File: config.mk
export PLATFORM = ihp-sg13g2
export DESIGN_NAME = sel_scan4
export DESIGN_NICKNAME = d
export VERILOG_FILES = /design/src/rtl/sel_scan4.sv
export SDC_FILE = /design/constraint.sdc
export NUM_CORES = 1
export LEC_CHECK = 0
export BUFFER_PORTS_ARGS = -buffer_cell sg13g2_buf_2
export CORE_MARGIN = 20
export CORE_UTILIZATION = 40
export DETAILED_ROUTE_END_ITERATION = 12
export GPL_ROUTABILITY_DRIVEN = 0
export PLACE_DENSITY = 0.74
export SETUP_SLACK_MARGIN = 0.1
export SLEW_MARGIN = 40
export SYNTH_ARGS = -nofsm -noshare
export SYNTH_HDL_FRONTEND = slang
export SYNTH_SLANG_ARGS = --single-unit
File: constraint.sdc
create_clock -name clk -period 1.28 [get_ports clk]
set_input_delay 0.128 -clock clk [delete_from_list [all_inputs] [get_ports clk]]
set_output_delay 0.128 -clock clk [all_outputs]
set_load 0.005 [all_outputs]
File: src/rtl/sel_scan4.sv
// Registered select sequencer for a downstream 4:1 mux.
// It steps through the enabled channels at a programmable rate and strobes on every change.
module sel_scan4 #(
    parameter int unsigned DIV_W = 16
) (
    input  logic             clk,
    input  logic             rst_n,
    input  logic             en,
    input  logic             hold,
    input  logic [DIV_W-1:0] div,
    input  logic [3:0]       mask,
    output logic [1:0]       s,
    output logic             stb,
    output logic             wrap,
    output logic             active
);

    logic [DIV_W-1:0] r_cnt;
    logic [1:0]       r_s;
    logic             r_stb;
    logic             r_wrap;
    logic             r_active;

    logic             w_tick;
    logic [1:0]       w_nxt;
    logic             w_found;
    logic             w_adv;

    // >= rather than == so that lowering div below the running count cannot lock up.
    assign w_tick = en && (r_cnt >= div);

    always_ff @(posedge clk or negedge rst_n) begin
        if (!rst_n) begin
            r_cnt <= '0;
        end else if (en) begin
            if (w_tick) begin
                r_cnt <= '0;
            end else begin
                r_cnt <= r_cnt + 1'b1;
            end
        end
    end

    // Search s+1 .. s+4; the current channel is considered last.
    always_comb begin
        w_nxt   = r_s;
        w_found = 1'b0;
        for (int k = 1; k <= 4; k++) begin
            if (!w_found && mask[r_s + 2'(k)]) begin
                w_nxt   = r_s + 2'(k);
                w_found = 1'b1;
            end
        end
    end

    assign w_adv = w_tick && !hold && w_found && (w_nxt != r_s);

    always_ff @(posedge clk or negedge rst_n) begin
        if (!rst_n) begin
            r_s      <= 2'd0;
            r_stb    <= 1'b0;
            r_wrap   <= 1'b0;
            r_active <= 1'b0;
        end else begin
            r_active <= |mask;
            if (w_adv) begin
                r_s    <= w_nxt;
                r_stb  <= 1'b1;
                r_wrap <= (w_nxt < r_s);
            end else begin
                r_stb  <= 1'b0;
                r_wrap <= 1'b0;
            end
        end
    end

    assign s      = r_s;
    assign stb    = r_stb;
    assign wrap   = r_wrap;
    assign active = r_active;

endmodule

File: ihp-sg13g2_excerpts/config.mk
# Excerpt of ihp-sg13g2/config.mk
# The design's config.mk overrides what is set with ?=.
export DONT_USE_CELLS += \
sg13g2_lgcp_1 \
sg13g2_sighold \
sg13g2_slgcp_1 \
sg13g2_dfrbp_2
export CORE_MARGIN ?= 17.5
export PLACE_DENSITY ?= 0.65
export MIN_ROUTING_LAYER    ?= Metal2
export MAX_ROUTING_LAYER    ?= Metal5
File: ihp-sg13g2_excerpts/tech.lef
# Excerpt of ihp-sg13g2/lef/sg13g2_tech.lef
LAYER Metal2
  TYPE ROUTING ;
  DIRECTION VERTICAL ;
  PITCH 0.48 ;
  WIDTH 0.20 ;
END Metal2
LAYER Metal3
  TYPE ROUTING ;
  DIRECTION HORIZONTAL ;
  PITCH 0.42 ;
  WIDTH 0.20 ;
END Metal3
LAYER Metal4
  TYPE ROUTING ;
  DIRECTION VERTICAL ;
  PITCH 0.48 ;
  WIDTH 0.20 ;
END Metal4
LAYER Metal5
  TYPE ROUTING ;
  DIRECTION HORIZONTAL ;
  PITCH 0.42 ;
  WIDTH 0.20 ;
END Metal5
# Excerpt of ihp-sg13g2/lef/sg13g2_stdcell.lef
SITE CoreSite
  CLASS CORE ;
  SIZE 0.48 BY 3.78 ;
END CoreSite
File: ihp-sg13g2_excerpts/setRC.tcl
# Excerpt of ihp-sg13g2/setRC.tcl
# kohm/um and pF/um, for estimates until the routed wires are extracted.
set_layer_rc -layer Metal2 -resistance 2.53519E-03 -capacitance 1.69121E-04
set_layer_rc -layer Metal3 -resistance 1.54329E-03 -capacitance 1.82832E-04
set_layer_rc -layer Metal4 -resistance 6.31424E-04 -capacitance 1.66454E-04
set_layer_rc -layer Metal5 -resistance 6.84051E-04 -capacitance 8.57431E-05
set_wire_rc -signal -resistance 2.07259E-03 -capacitance 1.73072E-04
set_wire_rc -clock -resistance 2.48603E-03 -capacitance 1.44812E-04
File: ihp-sg13g2_excerpts/cells.lib
/* Excerpt of the cell library that the flow read, with its values unchanged. It holds, for a
   selection of cell families, the type with the most instances after synthesis (run 1). It also
   covers part of the worst setup path after synthesis (run 1). Some of that path's arcs have their
   delay table, with only the index points near the path's slews and loads. Of an arc's conditions,
   only those that set its delay on the path are kept. Further tables are examples, with their first
   few index points only. Everything else is left out. */
/* ihp-sg13g2/lib/sg13g2_stdcell_typ_1p20V_25C.lib */
library (sg13g2_stdcell_typ_1p20V_25C) {
  delay_model : table_lookup;
  capacitive_load_unit (1,pf);
  leakage_power_unit : "1pW";
  time_unit : "1ns";
  voltage_unit : "1V";
  nom_temperature : 25;
  nom_voltage : 1.2;
  operating_conditions (sg13g2_stdcell_typ_1p20V_25C) {
    process : 1;
    temperature : 25;
    voltage : 1.2;
  }
  power_lut_template (POWER_7x7ds1) {
    variable_1 : input_transition_time;
    variable_2 : total_output_net_capacitance;
  }
  lu_table_template (TIMING_DELAY_7x7ds1) {
    variable_1 : input_net_transition;
    variable_2 : total_output_net_capacitance;
  }
  power_lut_template (passive_POWER_7x1ds1) {
    variable_1 : input_transition_time;
  }
  cell (sg13g2_and3_2) {
    area : 12.7008;
    pin (X) {
      direction : "output";
      function : "(A*B*C)";
      timing () {
        related_pin : "C";
        timing_sense : positive_unate;
        timing_type : combinational;
        cell_rise (TIMING_DELAY_7x7ds1) {
          index_1 ("0.0186, 0.0966");
          index_2 ("0.001, 0.0468, 0.078");
          values ( \
            "0.125011, 0.213921, 0.259106", \
            "0.155033, 0.24422, 0.289768" \
          );
        }
      }
    }
    pin (A) {
      direction : "input";
      capacitance : 0.00255446;
      rise_capacitance : 0.00255073;
      fall_capacitance : 0.00255819;
    }
    pin (B) {
      direction : "input";
      capacitance : 0.00252396;
      rise_capacitance : 0.00257083;
      fall_capacitance : 0.00247709;
    }
    pin (C) {
      direction : "input";
      capacitance : 0.00252784;
      rise_capacitance : 0.00258596;
      fall_capacitance : 0.00246972;
    }
  }
  cell (sg13g2_dfrbpq_1) {
    area : 48.9888;
    cell_leakage_power : 510.516;
    pin (Q) {
      direction : "output";
      function : "IQ";
      timing () {
        related_pin : "CLK";
        timing_sense : non_unate;
        timing_type : rising_edge;
        cell_rise (TIMING_DELAY_7x7ds1) {
          index_1 ("0.0186, 0.0966");
          index_2 ("0.001, 0.0234");
          values ( \
            "0.156312, 0.221556", \
            "0.193883, 0.259702" \
          );
        }
      }
    }
    pin (CLK) {
      direction : "input";
      capacitance : 0.00276968;
      rise_capacitance : 0.00296935;
      fall_capacitance : 0.00253673;
      internal_power () {
        rise_power (passive_POWER_7x1ds1) {
          index_1 ("0.0186, 0.0966, 0.174");
          values ( \
            "0.0110468, 0.0106605, 0.0106869" \
          );
        }
      }
    }
    pin (D) {
      direction : "input";
      capacitance : 0.00141962;
      rise_capacitance : 0.00140953;
      fall_capacitance : 0.00142972;
    }
    pin (RESET_B) {
      direction : "input";
      capacitance : 0.00508666;
      rise_capacitance : 0.00509659;
      fall_capacitance : 0.00507838;
    }
    ff (IQ,IQN) {
      clear : "RESET_B'";
      clocked_on : "CLK";
      next_state : "D";
    }
  }
  cell (sg13g2_inv_1) {
    area : 5.4432;
    cell_leakage_power : 63.0032;
    pin (Y) {
      direction : "output";
      function : "!(A)";
    }
    pin (A) {
      direction : "input";
      capacitance : 0.00286745;
      rise_capacitance : 0.0029192;
      fall_capacitance : 0.00281571;
    }
  }
  cell (sg13g2_nand4_1) {
    area : 10.8864;
    pin (Y) {
      direction : "output";
      function : "!(A*B*C*D)";
      timing () {
        related_pin : "C";
        timing_sense : negative_unate;
        timing_type : combinational;
        cell_fall (TIMING_DELAY_7x7ds1) {
          index_1 ("0.0186, 0.0966, 0.174");
          index_2 ("0.001, 0.0234");
          values ( \
            "0.0791897, 0.257114", \
            "0.10484, 0.287102", \
            "0.122763, 0.31317" \
          );
        }
      }
    }
    pin (A) {
      direction : "input";
      capacitance : 0.00287103;
      rise_capacitance : 0.00290247;
      fall_capacitance : 0.00283958;
    }
    pin (B) {
      direction : "input";
      capacitance : 0.00301034;
      rise_capacitance : 0.00310698;
      fall_capacitance : 0.00291369;
    }
    pin (C) {
      direction : "input";
      capacitance : 0.00302907;
      rise_capacitance : 0.00313842;
      fall_capacitance : 0.00291972;
    }
    pin (D) {
      direction : "input";
      capacitance : 0.00299934;
      rise_capacitance : 0.00312127;
      fall_capacitance : 0.00287742;
    }
  }
  cell (sg13g2_nor2_1) {
    area : 7.2576;
    cell_leakage_power : 82.9235;
    pin (Y) {
      direction : "output";
      function : "!(A+B)";
      internal_power () {
        related_pin : "B";
        rise_power (POWER_7x7ds1) {
          index_1 ("0.0186, 0.0966");
          index_2 ("0.001, 0.0234, 0.039");
          values ( \
            "0.00214703, 0.00254861, 0.00255102", \
            "0.00206685, 0.00230515, 0.00233929" \
          );
        }
      }
    }
    pin (A) {
      direction : "input";
      capacitance : 0.00304068;
      rise_capacitance : 0.00301218;
      fall_capacitance : 0.00306918;
    }
    pin (B) {
      direction : "input";
      capacitance : 0.00291906;
      rise_capacitance : 0.00299277;
      fall_capacitance : 0.00284534;
    }
  }
  cell (sg13g2_nor3_2) {
    area : 16.3296;
    pin (Y) {
      direction : "output";
      function : "!(A+B+C)";
      timing () {
        related_pin : "B";
        timing_sense : negative_unate;
        timing_type : combinational;
        cell_rise (TIMING_DELAY_7x7ds1) {
          index_1 ("0.174, 0.3294");
          index_2 ("0.001, 0.0468");
          values ( \
            "0.103805, 0.324675", \
            "0.121817, 0.374676" \
          );
        }
      }
    }
    pin (A) {
      direction : "input";
      capacitance : 0.00575969;
      rise_capacitance : 0.00569391;
      fall_capacitance : 0.00582547;
    }
    pin (B) {
      direction : "input";
      capacitance : 0.0057518;
      rise_capacitance : 0.00575015;
      fall_capacitance : 0.00575344;
    }
    pin (C) {
      direction : "input";
      capacitance : 0.00557185;
      rise_capacitance : 0.00574315;
      fall_capacitance : 0.00540054;
    }
  }
  cell (sg13g2_o21ai_1) {
    area : 9.072;
    cell_leakage_power : 126.64;
    pin (Y) {
      direction : "output";
      function : "!((A1+A2)*B1)";
    }
    pin (A1) {
      direction : "input";
      capacitance : 0.00337155;
      rise_capacitance : 0.00346418;
      fall_capacitance : 0.00327892;
    }
    pin (A2) {
      direction : "input";
      capacitance : 0.0033406;
      rise_capacitance : 0.00352754;
      fall_capacitance : 0.00315366;
    }
    pin (B1) {
      direction : "input";
      capacitance : 0.00320963;
      rise_capacitance : 0.00329962;
      fall_capacitance : 0.00311964;
    }
  }
  cell (sg13g2_xor2_1) {
    area : 14.5152;
    pin (X) {
      direction : "output";
      function : "(A^B)";
      timing () {
        related_pin : "B";
        timing_sense : positive_unate;
        timing_type : combinational;
        when : "!A";
        cell_fall (TIMING_DELAY_7x7ds1) {
          index_1 ("0.0186, 0.0966");
          index_2 ("0.001, 0.0234");
          values ( \
            "0.0809645, 0.141876", \
            "0.112178, 0.174534" \
          );
        }
      }
    }
    pin (A) {
      direction : "input";
      capacitance : 0.00574527;
      rise_capacitance : 0.00581365;
      fall_capacitance : 0.00567688;
    }
    pin (B) {
      direction : "input";
      capacitance : 0.00513561;
      rise_capacitance : 0.00521677;
      fall_capacitance : 0.00505445;
    }
  }
}
[Use of the excerpt's cells after synthesis (run 1)]
Cells by type
  dfrbpq_1: number 21, area 1028.8 um2
  nor2_1: number 20, area 145.2 um2
  inv_1: number 19, area 103.4 um2
  o21ai_1: number 14, area 127.0 um2
  xor2_1: number 8, area 116.1 um2
  nand4_1: number 4, area 43.5 um2
  nor3_2: number 1, area 16.3 um2
  and3_2: number 1, area 12.7 um2
  types not in the excerpt (18): number 84, area 863.3 um2
  total: number 172, area 2456.4 um2

[Cell delays on the worst setup path before layout (run 1)]
No wires, ideal clock.
Launch
  path kind: register to register
  clock arrival at the launching flip-flop: 0.0000 ns
Arcs
  dfrbpq_1: arc CLK to Q, edges rise to rise, input transition 0.0000 ns, fanout 6, load 0.0162 pF, cell delay 0.1916 ns, output arrival 0.1916 ns
  and3_2: arc C to X, edges rise to rise, input transition 0.0756 ns, fanout 4, load 0.0123 pF, cell delay 0.1690 ns, output arrival 0.3606 ns
  nand4_1: arc C to Y, edges rise to fall, input transition 0.0520 ns, fanout 3, load 0.0139 pF, cell delay 0.1935 ns, output arrival 0.5541 ns
  nor3_2: arc B to Y, edges fall to rise, input transition 0.1896 ns, fanout 5, load 0.0168 pF, cell delay 0.1828 ns, output arrival 0.7369 ns
  and4_1: arc C to X, edges rise to rise, input transition 0.1546 ns, fanout 2, load 0.0111 pF, cell delay 0.2180 ns, output arrival 0.9550 ns
  nand2_2: arc B to Y, edges rise to fall, input transition 0.0707 ns, fanout 1, load 0.0050 pF, cell delay 0.0590 ns, output arrival 1.0140 ns
  xor2_1: arc B to X, edges fall to fall, input transition 0.0427 ns, fanout 1, load 0.0055 pF, cell delay 0.1028 ns, output arrival 1.1169 ns
  nor2_2: arc B to Y, edges fall to rise, input transition 0.0562 ns, fanout 1, load 0.0014 pF, cell delay 0.0423 ns, output arrival 1.1592 ns
End of the path
  arrival: 1.1592 ns
  required time: 1.1605 ns
  setup slack: 0.0014 ns

==> results.md, run 1 <==
* Max Root-Sink Buffers at 2
* Post-layout minimum cycle time at 1.24 ns
* Rel. slew slack at 90.6%
* Ratio of cells with drive above 1 in the final layout at 27.6%
* Sw frac at 24.2%
* Post-Synthesis Cell Area at 0.00246 sq mm
* Peak fanout along the critical path at 5
* Most common cell after layout, fill and taps aside: buf_2
* Via count at 1264
* Total iterations of the first detailed-routing run at 4
* CTS Buf Count at 5
* Gate power share at 24.3%
* Maximum VDD drop at 5.37 mV
* Root buf cell: buf_4
* CTS tree: built
* Starting density of the core at 41.8%
* Power after layout at 1.85 mW
* Vias in the first global route at 1335
* WP buf/inv at 1
* Syn_area_per_cell at 14.3 sq um
* Critical path, cell by cell: xnor2_1 > nand3_1 > nor4_2 > and4_1 > a221oi_1 > buf_4 > nor2_2 > mux2_1
* Nets at 255
* Std cell rows at 20
* Post-synthesis compound-gate area fraction at 13.4%
* Synth Warn # at 1
* Post-synthesis mux area share at 0.739%
* Fin crit share at 97.1%
* Die Height at 118 um
* Final Worst Setup Slack at 0.0376 ns
* Net switching power at 449 uW
* Gate Count Post-Synth at 172
* Die area at 0.0140 sq mm
* Port Buffers at 28
* Initial antenna violation count at 0
* Net Count, Synth at 196
* Post-Route Skew at 0.00716 ns
* Critical Path AT at 1.31 ns
* Max_cap viols at 0
* Hold Crit Class: in -> reg
* Req. time, crit path at 1.35 ns
* Delay-heaviest family, CP: simple AND/OR/NAND/NOR gates
* Tightest Pin Transition at 0.235 ns
* Pin count of the biggest net entering global routing at 9
* Area growth syn-to-layout at 25.8%
* LEAKAGE at 188 nW
* Number of vias per cell at 5.45
* Final Hold Fails at 0
* First-pass GRT wire length at 7430 um
* Commonest non-fill, non-tap cells in the layout: buf_2, buf_1, inv_1
* Critical-path top delay cell: dfrbpq_2
* Antenna cells at 0
* Simple-Gate Fraction of Synth Area at 29.9%
* Slew Viols, Final at 0
* Final WL at 4440 um
* Clk pwr share at 15.8%
* Fmax at 0.805 GHz
* Die width at 118 um
* Sequential share of the synthesized area at 41.9%
* CTS clk-pin slew, worst paths at 0.04 ns
* IO Count at 29
* Worst setup path class: reg -> reg
* Number of DRC markers in iteration 0 at 40
* Clock net sink count at 21
* Setup crit end kind: register
* Crit path largest cell delay at 0.19 ns
* Final Setup Violations at 0
* Seq cells post-synth at 21
* XOR/XNOR Fraction of Synth Area at 8.86%
* Tapcell Cnt at 0
* DRT antenna net count at 0
* Cell Pwr Density at 599 mW/mm^2
* RSZ-0062 raised after global routing: yes
* Pins over their fanout limit at 0
* Finished Cell Area at 0.00309 sq mm
* Number of library cell types mapped by synthesis at 26
* H-Tree Level Count at 2
* Startpoint Class: register
* Status: complete, no violations
* Pre-CTS WS at -0.0213 ns
* Placed Area at 0.00284 sq mm
* Sequential share of power at 59.9%
* DP HPWL at 3520 um
* GRT Util Overall at 4.63%
* DR DRC count at 0
* Core area at 0.00588 sq mm
* Avg WL per Cell at 19.1 um
* Gr ovfl total at 0
* Main combinational cell family by area after synthesis: simple AND/OR/NAND/NOR gates
* Worst-Skew Late Latency at 0.19 ns
* P_int at 1.40 mW
## cell type report
| type | instances | area (sq um) |
|---|---|---|
| inverter | 19 | 107 |
| fill | 351 | 2790 |
| clock buffer | 5 | 72.6 |
| sequential | 21 | 1030 |
| timing repair buffer | 55 | 510 |
| clock inverter | 3 | 16.3 |
| multi-input combinational | 129 | 1350 |
## cells by family after synthesis
kind of cell,count (synthesis)
flops,21
xor+xnor,15
compound gates,32
buf+inv,22
mux,1
simple gates,81
## Yosys cell counts, drive strengths merged
library cell | number | share of area [%]
a21oi | 5 | 1.8
a221oi | 4 | 2.4
a22oi | 9 | 4.0
and2 | 5 | 1.8
and3 | 1 | 0.52
and4 | 3 | 1.8
buf | 3 | 1.0
dfrbpq | 21 | 42
inv | 19 | 4.2
mux2 | 1 | 0.74
nand2 | 14 | 4.3
nand2b | 11 | 4.1
nand3 | 6 | 2.2
nand4 | 4 | 1.8
nor2 | 23 | 7.2
nor2b | 6 | 2.2
nor3 | 6 | 2.5
nor4 | 1 | 0.89
o21ai | 14 | 5.2
or4 | 1 | 0.59
xnor2 | 7 | 4.1
xor2 | 8 | 4.7
## what timing repair did
item,CTS,global route
endpoints found under the setup margin,17,20
setup buffers,6,3
hold buffers,0,0
pin swaps,22,8
gates resized for setup,15,5
gates cloned,0,0
## worst register-to-register path, stage delays in order, from the launching register on
cell and delay, ns:
dfrbpq_2 0.19, xnor2_1 0.09, nand3_1 0.11, nor4_2 0.13, and4_1 0.17, a221oi_1 0.08
buf_4 0.12, nor2_2 0.08, mux2_1 0.17
## routing by layer
metal / GRT usage [%] / wire length [um] / share of wire (%)
Metal3: 6.96 / 1770 / 40
Metal5: 0 / 0 / 0
Metal4: 0 / 20 / 0.45
Metal2: 12.2 / 2650 / 60
## power by group through the flow
| stage | Clock [mW] | Sequential (mW) | Combinational (mW) |
|---|---|---|---|
| floorplan | 0 | 1.11 | 0.272 |
| global placement | 0 | 1.11 | 0.412 |
| detailed placement | 0 | 1.12 | 0.419 |
| CTS | 0.301 | 1.11 | 0.442 |
| global route | 0.320 | 1.12 | 0.505 |
| finish | 0.293 | 1.11 | 0.450 |
## worst paths after layout
kind	slack (ns)	startpoint	endpoint	depth (start not counted)
setup / recovery	0.04	r_cnt[14]	s[1]	8
hold / removal	0.16	mask[3]	active	3
hold reg to reg	0.34	r_cnt[0]	r_cnt[1]	2
max in group asynchronous	0.79	rst_n	r_cnt[12]	2
min in group asynchronous	0.18	rst_n	wrap	1
setup reg to reg	0.04	r_cnt[14]	s[1]	8
## state kept, by name, summed over array words and instances, names as in the netlist
| signal | flops |
|---|---|
| active | 1 |
| s | 2 |
| stb | 1 |
| wrap | 1 |
| r_cnt | 16 |
## stage by stage
| step | cells | utilization (%) | TNS [ns] | hold WS, ns |
|---|---|---|---|---|
| 6_report | 232 | 52.6 | 0 | 0.156 |
| 5_1_grt | 232 | 52.6 | -0.962 | 0.161 |
| 4_1_cts | 229 | 51.7 | -0.00555 | 0.151 |
| 3_5_place_dp | 215 | 48.3 | -0.0370 | 0.316 |
| 3_3_place_gp | 215 | 48.3 | -0.0391 | 0.322 |
| 2_1_floorplan | 172 | - | 0 | 0.202 |
(Power assumes the default switching activity.)
==> run 2: changes to the inputs <==
--- a/config.mk
+++ b/config.mk
@@ -6,7 +6,7 @@
 export NUM_CORES = 1
 export LEC_CHECK = 0
 export BUFFER_PORTS_ARGS = -buffer_cell sg13g2_buf_2
-export CORE_MARGIN = 20
+export CORE_MARGIN = 25
 export CORE_UTILIZATION = 40
 export DETAILED_ROUTE_END_ITERATION = 12
 export GPL_ROUTABILITY_DRIVEN = 0
==> run 2 against run 1 <==
Net effect:
- the flow now finishes with violations (setup timing)
- maximum frequency down 7.8%
- sequential power about the same
- die area up 18%
- count of clock-buffer cells in the layout unchanged
- register-to-register slack worse by 0.11 ns
- clock power up 1%
- critical path type unchanged
- setup slack worse by 0.11 ns
- final area up 0.70%
- critical endpoint is now s[0]
==> results.md, run 2 (same netlist as run 1, synthesis figures left out) <==
* Hold EP: active
* Post-layout minimum cycle time at 1.35 ns
* H-Tree Level Count at 2
* Commonest non-fill, non-tap cells in the layout: buf_2, buf_1, inv_1
* Post-Layout Cell Count at 232
* Startpoint of the most critical hold path: mask[3]
* Number of vias per cell at 5.63
* Worst-Skew Late Latency at 0.19 ns
* Area growth syn-to-layout at 26.7%
* Die area at 0.0165 sq mm
* Initial antenna violation count at 0
* Total iterations of the first detailed-routing run at 4
* Worst setup path class: reg -> reg
* Crit path largest cell delay at 0.20 ns
* Peak fanout along the critical path at 6
* Via count at 1305
* Nets at 255
* Root buf cell: buf_4
* Crit path from: r_cnt[13]
* Tapcell Cnt at 0
* CTS Buf Count at 5
* Largest reg by FF count: r_cnt
* Std cell rows at 20
* Critical Path AT at 1.41 ns
* Power after layout at 1.87 mW
* Critical path, cell by cell: nand2b_1 > nand3_1 > nor4_2 > and4_1 > a221oi_1 > buf_4 > buf_1 > nor3_2 > xnor2_1
* Most common cell after layout, fill and taps aside: buf_2
* Pins over their fanout limit at 0
* Final Worst Setup Slack at -0.0681 ns
* Tightest Pin Transition at 0.225 ns
* Antenna cells at 0
* Critical-path top delay cell: and4_1
* Final Hold Fails at 0
* Placed insts at 215
* Register-to-register setup slack at -0.07 ns
* Setup crit end kind: register
* Startpoint Class: register
* Final Setup Violations at 15
* Final WL at 4690 um
* Max Root-Sink Buffers at 2
* R2R cell count at 9
* Req. time, crit path at 1.34 ns
* CTS tree: built
* Maximum VDD drop at 3.50 mV
* Slew Viols, Final at 0
* CTS clk-pin slew, worst paths at 0.04 ns
* Max_cap viols at 0
* Number of DRC markers in iteration 0 at 54
* Gr ovfl total at 0
* Vias in the first global route at 1295
* Ratio of cells with drive above 1 in the final layout at 28.4%
* DRT antenna net count at 0
* Fill count at 360
* Starting density of the core at 41.8%
* DR DRC count at 0
* Failing checks: setup timing
* Rel. slew slack at 91.0%
* Fin crit share at 105%
* R2r startpoint: r_cnt[13]
* Pin count of the biggest net entering global routing at 9
* Die width at 128 um
* Cell Pwr Density at 602 mW/mm^2
* Port Buffers at 28
* Die Height at 128 um
* Core area at 0.00588 sq mm
* IO Count at 29
* R2R Path End: s[0]
* Status: complete, but fails checks
* RSZ-0062 raised after global routing: yes
* LEAKAGE at 185 nW
* Avg WL per Cell at 20.2 um
* GRT Util Overall at 4.07%
* Hold Path Stages at 3
* Post-Route Skew at 0.00420 ns
* Hold Crit Class: in -> reg
* First-pass GRT wire length at 7570 um
* Max reg flops at 16
* Clock net sink count at 21
* DP HPWL at 3610 um
* Fmax at 0.742 GHz
-- run 2: what timing repair did --
action	CTS	global route
gates resized for setup	18	7
hold buffers	0	0
endpoints found under the setup margin	18	20
pin swaps	22	10
setup buffers	7	2
-- run 2: worst max-delay path by stage --
stage,cells after the start,slack [ns],endpoint
finish,9,-0.07,s[0]
global route,10,-0.17,r_cnt[1]
CTS,8,-0.03,s[1]
detailed placement,8,-0.03,s[0]
global placement,8,-0.02,s[1]
floorplan,8,0.08,s[0]
-- run 2: routing by layer --
| layer | global-route usage [%] | part of all wire, % | vias to the layer above | routed length (um) |
|---|---|---|---|---|
| Metal5 | 0 | 0 | - | 0 |
| Metal1 | - | - | 722 | - |
| Metal3 | 5.96 | 40 | 16 | 1890 |
| Metal2 | 10.9 | 58 | 567 | 2740 |
| Metal4 | 0 | 1.2 | 0 | 58 |
-- run 2: report_power, final --
group | internal [mW] | switching, mW | total [mW]
sequential | 1.04 | 0.0707 | 1.11
clock | 0.151 | 0.146 | 0.297
combinational | 0.226 | 0.241 | 0.467
total | 1.42 | 0.458 | 1.87
-- run 2: area by class of cell --
class,instances,area (sq um),area share (%)
timing repair buffer,55,523,16.8
multi-input combinational,129,1360,43.6
clock buffer,5,72.6,2.33
inverter,19,105,3.38
clock inverter,3,16.3,0.524
sequential,21,1040,33.3
-- run 2: per-stage QoR --
| step | area, sq um | hold slack (ns) | utilization, % | setup TNS (ns) | worst slack (ns) |
|---|---|---|---|---|---|
| 5_1_grt | 3110 | 0.163 | 53.0 | -1.78 | -0.170 |
| 4_1_cts | 3060 | 0.159 | 52.0 | -0.103 | -0.0275 |
| 3_3_place_gp | 2840 | 0.321 | 48.3 | -0.0384 | -0.0246 |
| 3_5_place_dp | 2840 | 0.328 | 48.3 | -0.0662 | -0.0343 |
| 6_report | 3110 | 0.161 | 53.0 | -0.501 | -0.0681 |
| 2_1_floorplan | 2470 | 0.202 | - | 0 | 0.0828 |
-- run 2: worst max-delay path, delay by kind of cell (launching register included) --
| kind | cells | cell delay [ns] |
|---|---|---|
| compound gates | 1 | 0.10 |
| xor+xnor | 1 | 0.10 |
| buf+inv | 2 | 0.21 |
| flops | 1 | 0.19 |
| simple gates | 5 | 0.63 |
==> run 3: changes to the inputs <==
--- a/config.mk
+++ b/config.mk
@@ -6,6 +6,7 @@
 export NUM_CORES = 1
 export LEC_CHECK = 0
 export BUFFER_PORTS_ARGS = -buffer_cell sg13g2_buf_2
+export CORE_ASPECT_RATIO = 1.1
 export CORE_MARGIN = 25
 export CORE_UTILIZATION = 40
 export DETAILED_ROUTE_END_ITERATION = 12
==> run 3 against run 2 <==
Net effect:
- the run now ends clean
- final cell count rose by 0.86%
- via count fell by 2.6%
- largest power group unchanged
- critical endpoint unchanged
- global-route usage fell by 0.22 points
- setup slack improved by 0.079 ns
- critical path depth fell by 1
- utilization fell by 0.71 points
- sequential cell count did not move
- wire length fell by 4.2%
- largest cell class unchanged
- register-to-register slack improved by 0.08 ns
- sequential power barely moved
- maximum frequency rose by 6.2%
- first-iteration DRC count rose by 61%
==> results.md, run 3 (same netlist as run 1, synthesis figures left out) <==
* DP HPWL at 3690 um
* CP Capture Point: s[0]
* LEAKAGE at 187 nW
* Number of DRC markers in iteration 0 at 87
* Max reg flops at 16
* Starting density of the core at 41.9%
* Final WL at 4490 um
* H-Tree Level Count at 2
* Clock net sink count at 21
* Std cell rows at 21
* Most common cell after layout, fill and taps aside: buf_2
* Root buf cell: buf_4
* Max_cap viols at 0
* Post-layout minimum cycle time at 1.27 ns
* GRT Util Overall at 3.85%
* R2R cell count at 8
* Net switching power at 443 uW
* Worst setup path class: reg -> reg
* CTS Buf Count at 5
* Ratio of cells with drive above 1 in the final layout at 24.8%
* Slew Viols, Final at 0
* Gate power share at 24.7%
* Largest reg by FF count: r_cnt
* Sw frac at 23.8%
* Tapcell Cnt at 0
* Clk pwr share at 15.8%
* Cts-stage hold buffer count at 0
* Area growth syn-to-layout at 24.8%
* RSZ-0062 raised after global routing: yes
* Crit path from: r_cnt[14]
* Nets at 257
* Pins over their fanout limit at 0
* Port Buffers at 28
* DR DRC count at 0
* Critical path, cell by cell: xnor2_1 > nand3_1 > nor4_2 > and4_1 > a221oi_1 > buf_8 > nor3_1 > xnor2_1
* Sequential share of power at 59.4%
* CP Depth at 8
* Final Hold Fails at 0
* Final Setup Violations at 0
* Req. time, crit path at 1.34 ns
* Setup crit end kind: register
* R2r startpoint: r_cnt[14]
* Peak fanout along the critical path at 7
* Maximum VDD drop at 10.1 mV
* Fin crit share at 99.1%
* DRT antenna net count at 0
* Finished Core Util at 52.3%
* Die Height at 132 um
* Finished Cell Area at 0.00307 sq mm
* CTS clk-pin slew, worst paths at 0.04 ns
* Commonest non-fill, non-tap cells in the layout: buf_2, buf_1, inv_1
* Delay-heaviest family, CP: simple AND/OR/NAND/NOR gates
* WP buf/inv at 1
* Worst path most repeated cell: xnor2_1
* Initial antenna violation count at 0
* Power after layout at 1.86 mW
* Core area at 0.00587 sq mm
* CTS tree: built
* Worst-Skew Late Latency at 0.19 ns
* Rel. slew slack at 90.8%
* Antenna cells at 0
* Status: complete, no violations
* P_int at 1.42 mW
* Pin count of the biggest net entering global routing at 9
* Startpoint Class: register
* Number of vias per cell at 5.43
* R2R Path End: s[0]
* Critical-path top delay cell: dfrbpq_2
* Placed Area at 0.00289 sq mm
* Post-Route Skew at 0.00378 ns
* Fill count at 358
* Tightest Pin Transition at 0.231 ns
* Total iterations of the first detailed-routing run at 4
* Crit path largest cell delay at 0.20 ns
* Fmax at 0.788 GHz
* Vias in the first global route at 1242
* Die width at 125 um
* IO Count at 29
* Critical Path AT at 1.33 ns
* First-pass GRT wire length at 7160 um
* Gr ovfl total at 0
* Max Root-Sink Buffers at 2
* Hold Crit Class: in -> reg
* Register-to-register setup slack at 0.01 ns
* Via count at 1271
* Avg WL per Cell at 19.2 um
* Die area at 0.0165 sq mm
* Cell Pwr Density at 607 mW/mm^2
-- run 3: per-layer routing --
layer | GRT usage, % | routed length [um]
Metal2 | 10.1 | 2550
Metal4 | 0 | 99
Metal3 | 5.80 | 1840
Metal5 | 0 | 0
-- run 3: worst reg2reg max path: stages (launching register included) --
cell and delay [ns]:
dfrbpq_2 0.20, xnor2_1 0.09, nand3_1 0.10, nor4_2 0.14, and4_1 0.17, a221oi_1 0.10
buf_8 0.12, nor3_1 0.12, xnor2_1 0.11
-- run 3: worst min-delay path by stage --
stage	cells after the start	endpoint	startpoint
final	3	active	mask[3]
after floorplan	1	r_cnt[0]	en
after global routing	3	active	mask[3]
after CTS	3	active	mask[3]
after global placement	2	r_cnt[1]	r_cnt[0]
after detailed placement	2	r_cnt[1]	r_cnt[0]
-- run 3: metrics by stage --
step	worst slack (ns)	std cells	hold WS (ns)	setup TNS, ns
final	0.0112	234	0.157	0
after detailed placement	0.00467	221	0.341	0
after global routing	-0.104	234	0.153	-1.38
after floorplan	0.0828	172	0.202	0
after global placement	-0.0255	221	0.315	-0.0438
after CTS	-0.000473	231	0.152	-0.000473
-- run 3: power groups by stage --
stage | combinational, mW | sequential (mW) | clock (mW)
6_report | 0.460 | 1.11 | 0.294
3_5_place_dp | 0.441 | 1.11 | 0
5_1_grt | 0.518 | 1.12 | 0.335
3_3_place_gp | 0.433 | 1.11 | 0
4_1_cts | 0.450 | 1.10 | 0.304
2_1_floorplan | 0.272 | 1.11 | 0
-- run 3: what timing repair did --
action / in CTS / in global routing
resized for setup: 8 / 5
pin swaps: 9 / 6
cloned: 0 / 0
setup buffers: 2 / 3
endpoints found under the setup margin: 16 / 20
-- run 3: layout make-up --
cell class	count	area [sq um]	share of cell area [%]
flip-flops and latches	21	1040	33.8
repair buffers	57	508	16.6
inverters	19	105	3.43
clock buffers	5	72.6	2.37
clock inverters	3	16.3	0.533
multi-input cells	129	1330	43.3
